## config.mk

```make
export PLATFORM = ihp-sg13g2
export DESIGN_NAME = demux32_8_flat
export DESIGN_NICKNAME = d
export VERILOG_FILES = /design/src/rtl/demux_pkg.sv /design/src/rtl/demux32_8_if.sv /design/src/rtl/demux32_8.sv /design/src/flat_wrapper.sv
export SDC_FILE = /design/constraint.sdc
export NUM_CORES = 1
export LEC_CHECK = 0
export ABC_CLOCK_PERIOD_IN_PS = 1700
export BUFFER_PORTS_ARGS = -buffer_cell sg13g2_buf_1
export CAP_MARGIN = 20
export CORE_ASPECT_RATIO = 1.25
export CORE_MARGIN = 22
export CORE_UTILIZATION = 55
export CTS_BUF_LIST = sg13g2_buf_2
export DETAILED_ROUTE_END_ITERATION = 6
export PLACE_DENSITY = 0.76
export SETUP_SLACK_MARGIN = 0.2
export SLEW_MARGIN = 20
export SYNTH_ARGS = -nofsm -noshare
export SYNTH_HDL_FRONTEND = slang
export SYNTH_SLANG_ARGS = --single-unit
```

## constraint.sdc

```tcl
create_clock -name clk_4f -period 1.7 [get_ports clk_4f]
set_input_delay 0.17 -clock clk_4f [delete_from_list [all_inputs] [get_ports clk_4f]]
set_output_delay 0.17 -clock clk_4f [all_outputs]
set_load 0.05 [all_outputs]
```

## src/rtl/demux_pkg.sv

```systemverilog
// Shared constants, state encoding and byte-slice helper for the
// 32-to-8 word unpacker.
package demux_pkg;

    localparam int BYTE_W   = 8;
    localparam int N_BYTES  = 4;
    localparam int WORD_W   = BYTE_W * N_BYTES;
    localparam int CNT_W    = $clog2(N_BYTES);
    localparam int LAST_IDX = N_BYTES - 1;

    localparam logic [CNT_W-1:0] LAST_CNT = CNT_W'(LAST_IDX);

    typedef enum logic [0:0] {
        ST_IDLE = 1'b0,
        ST_SEND = 1'b1
    } state_t;

    // Byte idx of a word, counted MSB-first (idx 0 is the top byte).
    function automatic logic [BYTE_W-1:0] get_byte(
        input logic [WORD_W-1:0] word,
        input logic [CNT_W-1:0]  idx
    );
        logic [WORD_W-1:0] shifted;
        shifted  = word << (int'(idx) * BYTE_W);
        get_byte = shifted[WORD_W-1 -: BYTE_W];
    endfunction

endpackage

```

## src/rtl/demux32_8_if.sv

```systemverilog
// Word-in / byte-out bundle of the unpacker; the slave side is the unpacker.
interface demux32_8_if;
    import demux_pkg::*;

    logic [WORD_W-1:0] data_in;
    logic              valid_in;
    logic              ready_out;
    logic [BYTE_W-1:0] data_out;
    logic              valid_out;
    logic              last_out;

    modport master (
        output data_in,
        output valid_in,
        input  ready_out,
        input  data_out,
        input  valid_out,
        input  last_out
    );

    modport slave (
        input  data_in,
        input  valid_in,
        output ready_out,
        output data_out,
        output valid_out,
        output last_out
    );

endinterface

```

## src/rtl/demux32_8.sv

```systemverilog
// Serialises 32-bit words into four MSB-first bytes, one per clk_4f cycle;
// a one-word pending register keeps back-to-back words gap-free.
module demux32_8
    import demux_pkg::*;
(
    input  logic        clk_4f,
    input  logic        reset_L,
    demux32_8_if.slave  bus
);

    state_t            state_r, state_s;
    logic [CNT_W-1:0]  cnt_r, cnt_s;
    logic [WORD_W-1:0] cur_r, cur_s;
    logic [WORD_W-1:0] pend_r, pend_s;
    logic              pend_v_r, pend_v_s;
    logic [BYTE_W-1:0] data_out_r, data_s;
    logic              valid_out_r, valid_s;
    logic              last_out_r, last_s;
    logic              busy_s;
    logic              emit_s;
    logic              ready_s;
    logic              accept_s;

    // Upstream may only send while the pending slot is free and out of reset.
    assign ready_s  = reset_L & ~pend_v_r;
    assign accept_s = bus.valid_in & ready_s;

    assign bus.ready_out = ready_s;
    assign bus.data_out  = data_out_r;
    assign bus.valid_out = valid_out_r;
    assign bus.last_out  = last_out_r;

    // State register and registered outputs.
    always_ff @(posedge clk_4f) begin
        if (!reset_L) begin
            state_r     <= ST_IDLE;
            cnt_r       <= {CNT_W{1'b0}};
            cur_r       <= {WORD_W{1'b0}};
            pend_r      <= {WORD_W{1'b0}};
            pend_v_r    <= 1'b0;
            data_out_r  <= {BYTE_W{1'b0}};
            valid_out_r <= 1'b0;
            last_out_r  <= 1'b0;
        end else begin
            state_r     <= state_s;
            cnt_r       <= cnt_s;
            cur_r       <= cur_s;
            pend_r      <= pend_s;
            pend_v_r    <= pend_v_s;
            data_out_r  <= data_s;
            valid_out_r <= valid_s;
            last_out_r  <= last_s;
        end
    end

    // Next-state: finish the current word first, then the pending word, then bypass.
    always_comb begin
        state_s  = state_r;
        cnt_s    = cnt_r;
        cur_s    = cur_r;
        pend_s   = pend_r;
        pend_v_s = pend_v_r;
        emit_s   = 1'b0;

        case (state_r)
            ST_SEND: busy_s = (cnt_r != LAST_CNT);
            ST_IDLE: busy_s = 1'b0;
            default: busy_s = 1'b0;
        endcase

        if (busy_s) begin
            cnt_s  = cnt_r + CNT_W'(1);
            emit_s = 1'b1;
            if (accept_s) begin
                pend_s   = bus.data_in;
                pend_v_s = 1'b1;
            end else begin
                pend_s   = pend_r;
                pend_v_s = pend_v_r;
            end
        end else if (pend_v_r) begin
            cur_s    = pend_r;
            cnt_s    = {CNT_W{1'b0}};
            pend_v_s = 1'b0;
            state_s  = ST_SEND;
            emit_s   = 1'b1;
        end else if (accept_s) begin
            cur_s   = bus.data_in;
            cnt_s   = {CNT_W{1'b0}};
            state_s = ST_SEND;
            emit_s  = 1'b1;
        end else begin
            cnt_s   = {CNT_W{1'b0}};
            state_s = ST_IDLE;
        end
    end

    // Output decode: the byte to register is always byte cnt_s of cur_s.
    always_comb begin
        if (emit_s) begin
            data_s  = get_byte(cur_s, cnt_s);
            valid_s = 1'b1;
            last_s  = (cnt_s == LAST_CNT);
        end else begin
            data_s  = data_out_r;
            valid_s = 1'b0;
            last_s  = 1'b0;
        end
    end

endmodule

```

## src/flat_wrapper.sv

```systemverilog
// flat-port wrapper written by rule: the top's interface ports become plain ports
module demux32_8_flat import demux_pkg::*;
  (clk_4f, reset_L, bus_data_in, bus_valid_in, bus_ready_out, bus_data_out, bus_valid_out, bus_last_out);
  demux32_8_if bus_i ();
  input  logic clk_4f;
  input  logic reset_L;
  input wire logic [$bits(bus_i.data_in)-1:0] bus_data_in;
  input wire logic [$bits(bus_i.valid_in)-1:0] bus_valid_in;
  output wire logic [$bits(bus_i.ready_out)-1:0] bus_ready_out;
  output wire logic [$bits(bus_i.data_out)-1:0] bus_data_out;
  output wire logic [$bits(bus_i.valid_out)-1:0] bus_valid_out;
  output wire logic [$bits(bus_i.last_out)-1:0] bus_last_out;
  assign bus_i.data_in = bus_data_in;
  assign bus_i.valid_in = bus_valid_in;
  assign bus_ready_out = bus_i.ready_out;
  assign bus_data_out = bus_i.data_out;
  assign bus_valid_out = bus_i.valid_out;
  assign bus_last_out = bus_i.last_out;
  demux32_8 u_core (.clk_4f(clk_4f), .reset_L(reset_L), .bus(bus_i));
endmodule
```

## ihp-sg13g2_excerpts/config.mk

```make
# Some lines of ihp-sg13g2/config.mk
# The design's config.mk overrides what is set with ?=.
export DONT_USE_CELLS += \
sg13g2_lgcp_1 \
sg13g2_sighold \
sg13g2_slgcp_1 \
sg13g2_dfrbp_2
export IO_PLACER_V ?= Metal2
export IO_PLACER_H ?= Metal3
export MIN_ROUTING_LAYER    ?= Metal2
export MAX_ROUTING_LAYER    ?= Metal5
```

## ihp-sg13g2_excerpts/tech.lef

```lef
# Some lines of ihp-sg13g2/lef/sg13g2_tech.lef
LAYER Metal2
  TYPE ROUTING ;
  DIRECTION VERTICAL ;
  PITCH 0.48 ;
  WIDTH 0.20 ;
END Metal2
LAYER Metal3
  TYPE ROUTING ;
  DIRECTION HORIZONTAL ;
  PITCH 0.42 ;
  WIDTH 0.20 ;
END Metal3
LAYER Metal4
  TYPE ROUTING ;
  DIRECTION VERTICAL ;
  PITCH 0.48 ;
  WIDTH 0.20 ;
END Metal4
LAYER Metal5
  TYPE ROUTING ;
  DIRECTION HORIZONTAL ;
  PITCH 0.42 ;
  WIDTH 0.20 ;
END Metal5
# Some lines of ihp-sg13g2/lef/sg13g2_stdcell.lef
SITE CoreSite
  CLASS CORE ;
  SIZE 0.48 BY 3.78 ;
END CoreSite
```

## ihp-sg13g2_excerpts/setRC.tcl

```tcl
# Some lines of ihp-sg13g2/setRC.tcl
# kohm/um and pF/um, for estimates until the routed wires are extracted.
set_layer_rc -layer Metal2 -resistance 2.53519E-03 -capacitance 1.69121E-04
set_layer_rc -layer Metal3 -resistance 1.54329E-03 -capacitance 1.82832E-04
set_layer_rc -layer Metal4 -resistance 6.31424E-04 -capacitance 1.66454E-04
set_layer_rc -layer Metal5 -resistance 6.84051E-04 -capacitance 8.57431E-05
set_wire_rc -signal -resistance 2.07259E-03 -capacitance 1.73072E-04
set_wire_rc -clock -resistance 2.48603E-03 -capacitance 1.44812E-04
```

## ihp-sg13g2_excerpts/cells.lib

```liberty
/* An excerpt, not the whole library; the values are those that the flow read. Cells: for some kinds
   of gate, the type with the most total area after synthesis. Some cells of the worst setup path
   after synthesis are included. Some of that path's arcs have their delay table, in full.
   Everything else is left out. */
/* ihp-sg13g2/lib/sg13g2_stdcell_typ_1p20V_25C.lib */
library (sg13g2_stdcell_typ_1p20V_25C) {
  delay_model : table_lookup;
  capacitive_load_unit (1,pf);
  leakage_power_unit : "1pW";
  time_unit : "1ns";
  voltage_unit : "1V";
  nom_temperature : 25;
  nom_voltage : 1.2;
  operating_conditions (sg13g2_stdcell_typ_1p20V_25C) {
    process : 1;
    temperature : 25;
    voltage : 1.2;
  }
  lu_table_template (TIMING_DELAY_7x7ds1) {
    variable_1 : input_net_transition;
    variable_2 : total_output_net_capacitance;
  }
  cell (sg13g2_a21oi_1) {
    area : 9.072;
    cell_leakage_power : 114.477;
    pin (Y) {
      direction : "output";
      function : "!((A1*A2)+B1)";
    }
    pin (A1) {
      direction : "input";
      capacitance : 0.00301392;
    }
    pin (A2) {
      direction : "input";
      capacitance : 0.00304949;
    }
    pin (B1) {
      direction : "input";
      capacitance : 0.00287829;
    }
  }
  cell (sg13g2_buf_1) {
    area : 7.2576;
    cell_leakage_power : 110.317;
    pin (X) {
      direction : "output";
      function : "A";
    }
    pin (A) {
      direction : "input";
      capacitance : 0.00226339;
    }
  }
  cell (sg13g2_buf_2) {
    area : 9.072;
    pin (X) {
      direction : "output";
      function : "A";
      timing () {
        related_pin : "A";
        timing_sense : positive_unate;
        timing_type : combinational;
        cell_fall (TIMING_DELAY_7x7ds1) {
          index_1 ("0.0186, 0.0966, 0.174, 0.3294, 0.6408, 1.263, 2.5074");
          index_2 ("0.001, 0.0468, 0.078, 0.1296, 0.216, 0.36, 0.6");
          values ( \
            "0.0610477, 0.122568, 0.157706, 0.215185, 0.311077, 0.470558, 0.736255", \
            "0.0973287, 0.160149, 0.195372, 0.252816, 0.348678, 0.508213, 0.773823", \
            "0.121182, 0.185907, 0.221283, 0.278717, 0.374545, 0.533945, 0.799671", \
            "0.154834, 0.224317, 0.259635, 0.317004, 0.4127, 0.572011, 0.837483", \
            "0.200369, 0.278554, 0.314848, 0.371552, 0.466412, 0.625818, 0.890958", \
            "0.25536, 0.348347, 0.386094, 0.442896, 0.537948, 0.696205, 0.961124", \
            "0.323575, 0.436744, 0.478766, 0.539276, 0.635419, 0.794093, 1.05872" \
          );
        }
      }
    }
    pin (A) {
      direction : "input";
      capacitance : 0.00261926;
    }
  }
  cell (sg13g2_dfrbpq_1) {
    area : 48.9888;
    cell_leakage_power : 510.516;
    pin (Q) {
      direction : "output";
      function : "IQ";
      timing () {
        related_pin : "CLK";
        timing_sense : non_unate;
        timing_type : rising_edge;
        cell_fall (TIMING_DELAY_7x7ds1) {
          index_1 ("0.0186, 0.0966, 0.174, 0.3294, 0.6408, 1.263, 2.5074");
          index_2 ("0.001, 0.0234, 0.039, 0.0648, 0.108, 0.18, 0.3");
          values ( \
            "0.154285, 0.209118, 0.243731, 0.300859, 0.396453, 0.555453, 0.820278", \
            "0.191894, 0.246853, 0.281603, 0.338701, 0.434144, 0.593605, 0.857955", \
            "0.217177, 0.272107, 0.306819, 0.363899, 0.459339, 0.618299, 0.883161", \
            "0.253708, 0.308658, 0.343414, 0.400468, 0.495945, 0.654813, 0.919667", \
            "0.304544, 0.359502, 0.394272, 0.451322, 0.546755, 0.705678, 0.97054", \
            "0.373717, 0.428682, 0.463415, 0.520528, 0.615938, 0.774976, 1.03977", \
            "0.460282, 0.51517, 0.549932, 0.607023, 0.702482, 0.861511, 1.12629" \
          );
        }
      }
    }
    pin (CLK) {
      direction : "input";
      capacitance : 0.00276968;
    }
    pin (D) {
      direction : "input";
      capacitance : 0.00141962;
    }
    pin (RESET_B) {
      direction : "input";
      capacitance : 0.00508666;
    }
    ff (IQ,IQN) {
      clear : "RESET_B'";
      clocked_on : "CLK";
      next_state : "D";
    }
  }
  cell (sg13g2_nand2b_1) {
    area : 9.072;
    cell_leakage_power : 128.618;
    pin (Y) {
      direction : "output";
      function : "!(!A_N*B)";
    }
    pin (A_N) {
      direction : "input";
      capacitance : 0.00224218;
    }
    pin (B) {
      direction : "input";
      capacitance : 0.00302537;
    }
  }
  cell (sg13g2_o21ai_1) {
    area : 9.072;
    cell_leakage_power : 126.64;
    pin (Y) {
      direction : "output";
      function : "!((A1+A2)*B1)";
    }
    pin (A1) {
      direction : "input";
      capacitance : 0.00337155;
    }
    pin (A2) {
      direction : "input";
      capacitance : 0.0033406;
    }
    pin (B1) {
      direction : "input";
      capacitance : 0.00320963;
    }
  }
}
```

# --- Word level (Yosys, flattened, before mapping) ---
# Index checks and enable logic that the tools add are counted.
classes:
  n_addsub: 1
  n_eq_ne: 2
  n_shift: 1
  mux: 9
  bitwise: 4
  reduce_logical: 3
op_table:
  columns: ["operator", "count"]
  rows:
  - ["$mux W32", 3]
  - ["$shl A32 B5 Y32", 1]
  - ["$reduce_and A2 Y1", 3]
  - ["$mux W1", 4]
  - ["$add A2 B1 Y2 const B", 1]
  - ["$and A1 B1 Y1", 2]
  - ["$eq A2 B2 Y1 const B", 1]
  - ["$mux W2", 1]
  - ["$ne A2 B2 Y1 const B", 1]
  - ["$not A1 Y1", 2]
  - ["$pmux W1 S2", 1]
totals:
  reg_bits: 78
  in_bits: 35
  out_inout_bits: 11
  elab_cells: 28

# --- Depth between registers and ports, before layout ---
logic_depth:
  ltp_word: 7
  ltp_mapped: 7
  depth_no_buf: 5

# --- Least setup slack after synthesis ---
# Ideal clock, no wire load.
synth_path:
  path_kind: "register -> output"
  from: "register u_core.pend_v_r"
  to: "output port bus_ready_out"
  t_arrival_ns: 0.891
  required_time_ns: 1.530
  path_slack_ns: 0.639
  path_stages_with_launch: 5
  n_path_buf: 3
  path_cell_list: "dfrbpq_1 > buf_2 > buf_1 > buf_1 > nor2_1"
synth_via:
  elab_chain_cells: 2
synth_rtl:
  columns: ["element", "line_no", "text"]
  rows:
  - ["start: declaration", "demux32_8.sv:15", "logic pend_v_r, pend_v_s;"]
  - ["start signal: assignment", "demux32_8.sv:49", "pend_v_r <= pend_v_s;"]
  - ["$not A1 Y1", "demux32_8.sv:25", "assign ready_s = reset_L & ~pend_v_r;"]
  - ["$and A1 B1 Y1", "demux32_8.sv:25", null]
  - ["end: declaration", "flat_wrapper.sv:9", "output wire logic [$bits(bus_i.ready_out)-1:0] bus_ready_out;"]
# Every way passes these cells.

# --- Worst setup path after layout ---
layout_path:
  from: "register u_core.pend_v_r"
  to: "register u_core.data_out_r[1] (netlist: u_core.bus.data_out[1])"
layout_via:
  elab_chain_cells: 7
  elab_cells_between_ends: 10
  classes_between: "1 x shift; 6 x mux; 3 x bitwise"
layout_rtl:
  columns: ["element", "line_no", "text"]
  rows:
  - ["$not A1 Y1", "demux32_8.sv:25", null]
  - ["$and A1 B1 Y1", "demux32_8.sv:25", null]
  - ["$and A1 B1 Y1", "demux32_8.sv:26", "assign accept_s = bus.valid_in & ready_s;"]
  - ["$mux W32", "demux32_8.sv:87", "end else if (accept_s) begin"]
  - ["$mux W32", "demux32_8.sv:81", "end else if (pend_v_r) begin"]
  - ["$mux W32", "demux32_8.sv:71", "if (busy_s) begin"]
  - ["$shl A32 B5 Y32", "demux_pkg.sv:24", "shifted = word << (int'(idx) * BYTE_W);"]
  - ["end signal: assignment", "demux32_8.sv:41", "data_out_r <= {BYTE_W{1'b0}};"]
  - ["end signal: assignment", "demux32_8.sv:50", "data_out_r <= data_s;"]
  - ["end: declaration", "demux32_8.sv:16", "logic [BYTE_W-1:0] data_out_r, data_s;"]
# Parallel ways exist; a longest one is shown, timed or not.
# A chain may end at the register's enable or synchronous reset.

# --- Use of the excerpt's cells after synthesis ---
synth_cell_usage:
  columns: ["lib_cell", "count", "area_um2"]
  rows:
  - ["dfrbpq_1", 70, 3429.2]
  - ["o21ai_1", 96, 870.9]
  - ["a21oi_1", 60, 544.3]
  - ["nand2b_1", 49, 444.5]
  - ["buf_1", 26, 188.7]
  - ["buf_2", 8, 72.6]
  - ["types not in the excerpt (12)", 83, 665.6]
  - ["total", 392, 6215.8]

# --- Worst setup path after synthesis, arc by arc ---
# Ideal clock, no wire load.
synth_path_start:
  path_kind: "register -> output"
  launch_clk_at_ns: 0.0000
synth_path_arcs:
  columns: ["lib_cell", "arc", "edges", "input_transition_ns", "fanout", "output_load_pF", "arc_delay_ns"]
  rows:
  - ["dfrbpq_1", "CLK to Q", "rise to fall", 0.0000, 1, 0.0026, 0.1492]
  - ["buf_2", "A to X", "fall to fall", 0.0190, 10, 0.0279, 0.0974]
  - ["buf_1", "A to X", "fall to fall", 0.0546, 10, 0.0277, 0.1334]
  - ["buf_1", "A to X", "fall to fall", 0.0929, 10, 0.0292, 0.1536]
  - ["nor2_1", "A to Y", "fall to rise", 0.0976, 1, 0.0500, 0.3579]
synth_capture:
  t_arrival_ns: 0.8914
  required_time_ns: 1.5300
  path_slack_ns: 0.6385

==> flow_summary.json <==
{
  "postCtsSetupBuffers": 0,
  "grt_pass1_wl_um": 19100,
  "finalClockSkew_ns": 0.00904,
  "dieWidth_um": 139,
  "synth-xor-area-share": 0,
  "swShare": 0.192,
  "yosys-top-cells-count": "96 x o21ai_1, 70 x dfrbpq_1, 60 x a21oi_1",
  "grt_max_degree": 17,
  "via_per_inst": 5.54,
  "rsz0062_at_grt": "no",
  "floorplan.initialDensity": 0.561,
  "crit_required_ns": 1.90,
  "hold_viol": 0,
  "yosys.area_share.simple": 0.159,
  "path_max_fanout": 8,
  "failed_checks": "max-fanout violations",
  "grt_pass1_vias": 3158,
  "clock_sinks": 70,
  "tritoncts": "done",
  "p_clk_frac": 0.175,
  "synth_area_um2": 6220,
  "core_um2": 11100,
  "wl_per_cell_um": 21.5,
  "cts_buffer_depth": 2,
  "min_period_over_period": 0.772,
  "ys_seq_area_frac": 0.552,
  "grt_usage": 0.0758,
  "ys_top_cells_by_area": "dfrbpq_1 55%, o21ai_1 14%, a21oi_1 8.8%",
  "clock_latency_ns": 0.33,
  "cap_violations": 0,
  "setup-tns-final_ns": 0,
  "status": "finished with violations",
  "drt_iter0_drc": 107,
  "io_pins": 46,
  "yosys.area.top_type": "dfrbpq_1",
  "seq_power_share": 0.715,
  "die_h_um": 163,
  "p_comb_frac": 0.110,
  "yosysMostFrequentCell": "o21ai_1",
  "setup_viol": 0,
  "post-route-drc-count": 0,
  "synth_cells": 392,
  "root_buffer": "buf_2",
  "synth_compound_area_frac": 0.244,
  "drive_gt1_frac": 0.0372,
  "dieArea_um2": 22700,
  "hp-class": "primary input to flop",
  "htree_levels": 4,
  "drv_fanout": 1,
  "p_per_area_nw_per_um2": 433,
  "timing.hold.ws_ns": 0.0295,
  "yosysUniqueCellTypes": 18,
  "syn_avg_cell_area_um2": 15.9,
  "clock.fmax_mhz": 762,
  "fin_crit_ns": 1.31,
  "critPathArrivalTime_ns": 1.51,
  "p_leak_nw": 246,
  "ys_ff_latch": 70,
  "p_sw_mw": 0.634,
  "yosysWarnings": 1,
  "area_delta_synth_final_pct": 22.9,
  "routabilityCongestion": 0.497,
  "worst_pin_slew_ns": 0.470,
  "rows": 31,
  "post-dp-hpwl_um": 9420,
  "ys.flop_type": "dfrbpq_1",
  "ant_nets": 0,
  "antenna_found_initial": 0,
  "slew_violations": 0,
  "end_kind": "flop",
  "synth_top_area_frac": 0.552,
  "synth_comb_area_leader": "compound AO/OA/AOI/OAI gates",
  "ir_drop_uv": 5600,
  "clkTransAtPathRegs_ns": 0.06,
  "nets": 592,
  "worstSetupPathType": "flop to flop",
  "p_int_mw": 2.67,
  "firstDrtPassIters": 4,
  "wl_um": 12100,
  "grt_remaining_overflow": 0,
  "io_buffers": 45,
  "route.vias.total": 3128,
  "maxSlewHeadroom": 0.813,
  "num_tap_cells": 0,
  "synthMuxAreaShare": 0,
  "crit_path_start_kind": "flop",
  "numCtsBuffers": 17,
  "diodes": 0
}
[layer usage]
metal	wire (um)	GRT usage
Metal4	441	0
Metal3	5180	0.120
Metal5	12	0
Metal2	6510	0.193
[state kept, by name, indices dropped and copies added, names as in the netlist]
signal / count
u_core.pend_r: 32
u_core.bus.data_out: 8
u_core.pend_v_r: 1
u_core.bus.valid_out: 1
u_core.state_r: 1
u_core.bus.last_out: 1
u_core.cnt_r: 2
u_core.cur_r: 24
[worst paths after layout]
path | startpoint | endpoint | slack, ns | cells past startpoint
hold reg to reg | u_core.bus.data_out[0] | u_core.bus.data_out[0] | 0.29 | 2
setup / recovery | u_core.pend_v_r | u_core.bus.data_out[1] | 0.39 | 7
hold / removal | bus_data_in[17] | u_core.pend_r[17] | 0.03 | 3
setup reg to reg | u_core.pend_v_r | u_core.bus.data_out[1] | 0.39 | 7
[per-stage QoR]
stage          area, um2  setup WS [ns]  std cells   util  power (mW)
3_3_place_gp        7140          0.405        519  0.644        2.73
3_5_place_dp        7150          0.351        521  0.645        2.74
4_1_cts             7360          0.421        548  0.664        3.30
2_1_floorplan       6720          0.639        461      -        2.62
6_report            7640          0.388        565  0.689        3.31
5_1_grt             7640          0.299        565  0.689        3.43
[cells by family (layout without fill, tap and decap cells)]
kind of cell / after synthesis / in the layout
compound gates: 165 / 165
buf+inv: 37 / 141
flops: 70 / 70
other cells: 1 / 70
simple gates: 119 / 119
[what timing repair did]
action / CTS / global route
endpoints found under the hold margin: 0 / 17
resized for setup: 0 / 0
endpoints found under the setup margin: 0 / 0
hold buffers: 0 / 17
[placed cells by master (no fill, tap or decap)]
cell           Yosys  layout
a21oi_2            1       1
tiehi              1      70
nand3_1            8       8
nand3b_1           1       1
a22oi_1            8       8
a21oi_1           60      60
nor2_2             1       1
inv_1              3      13
nor3_1             3       3
nor2_1             4       4
dlygate4sd3_1      0      17
nand2b_1          49      49
nor2b_1            1       1
dfrbpq_1          70      70
o21ai_1           96      96
nand2_1           51      51
buf_4              0       2
and2_1             1       1
buf_1             26      92
buf_2              8      17
[critical path, stage by stage, from the launching register on]
cell and delay, ns:
dfrbpq_1 0.25, nand3b_1 0.29, buf_1 0.20, buf_1 0.15, o21ai_1 0.12, nand2_1 0.08
nand3_1 0.05, a22oi_1 0.06
[power by group through the flow]
stage	logic (mW)	clock network, mW	registers (mW)
floorplan	0.194	0	2.43
global placement	0.327	0	2.40
detailed placement	0.335	0	2.40
CTS	0.337	0.597	2.36
global route	0.405	0.666	2.36
finish	0.365	0.579	2.36
[area by class of cell]
cell class / count / area, um2
clock buffers: 17 / 154
clock inverters: 10 / 54.4
fillers: 562 / 3440
inverters: 3 / 16.3
multi-input cells: 284 / 2500
flip-flops and latches: 70 / 3430
tie cells: 70 / 508
repair buffers: 111 / 974
Power figures use the tool's default switching activity.
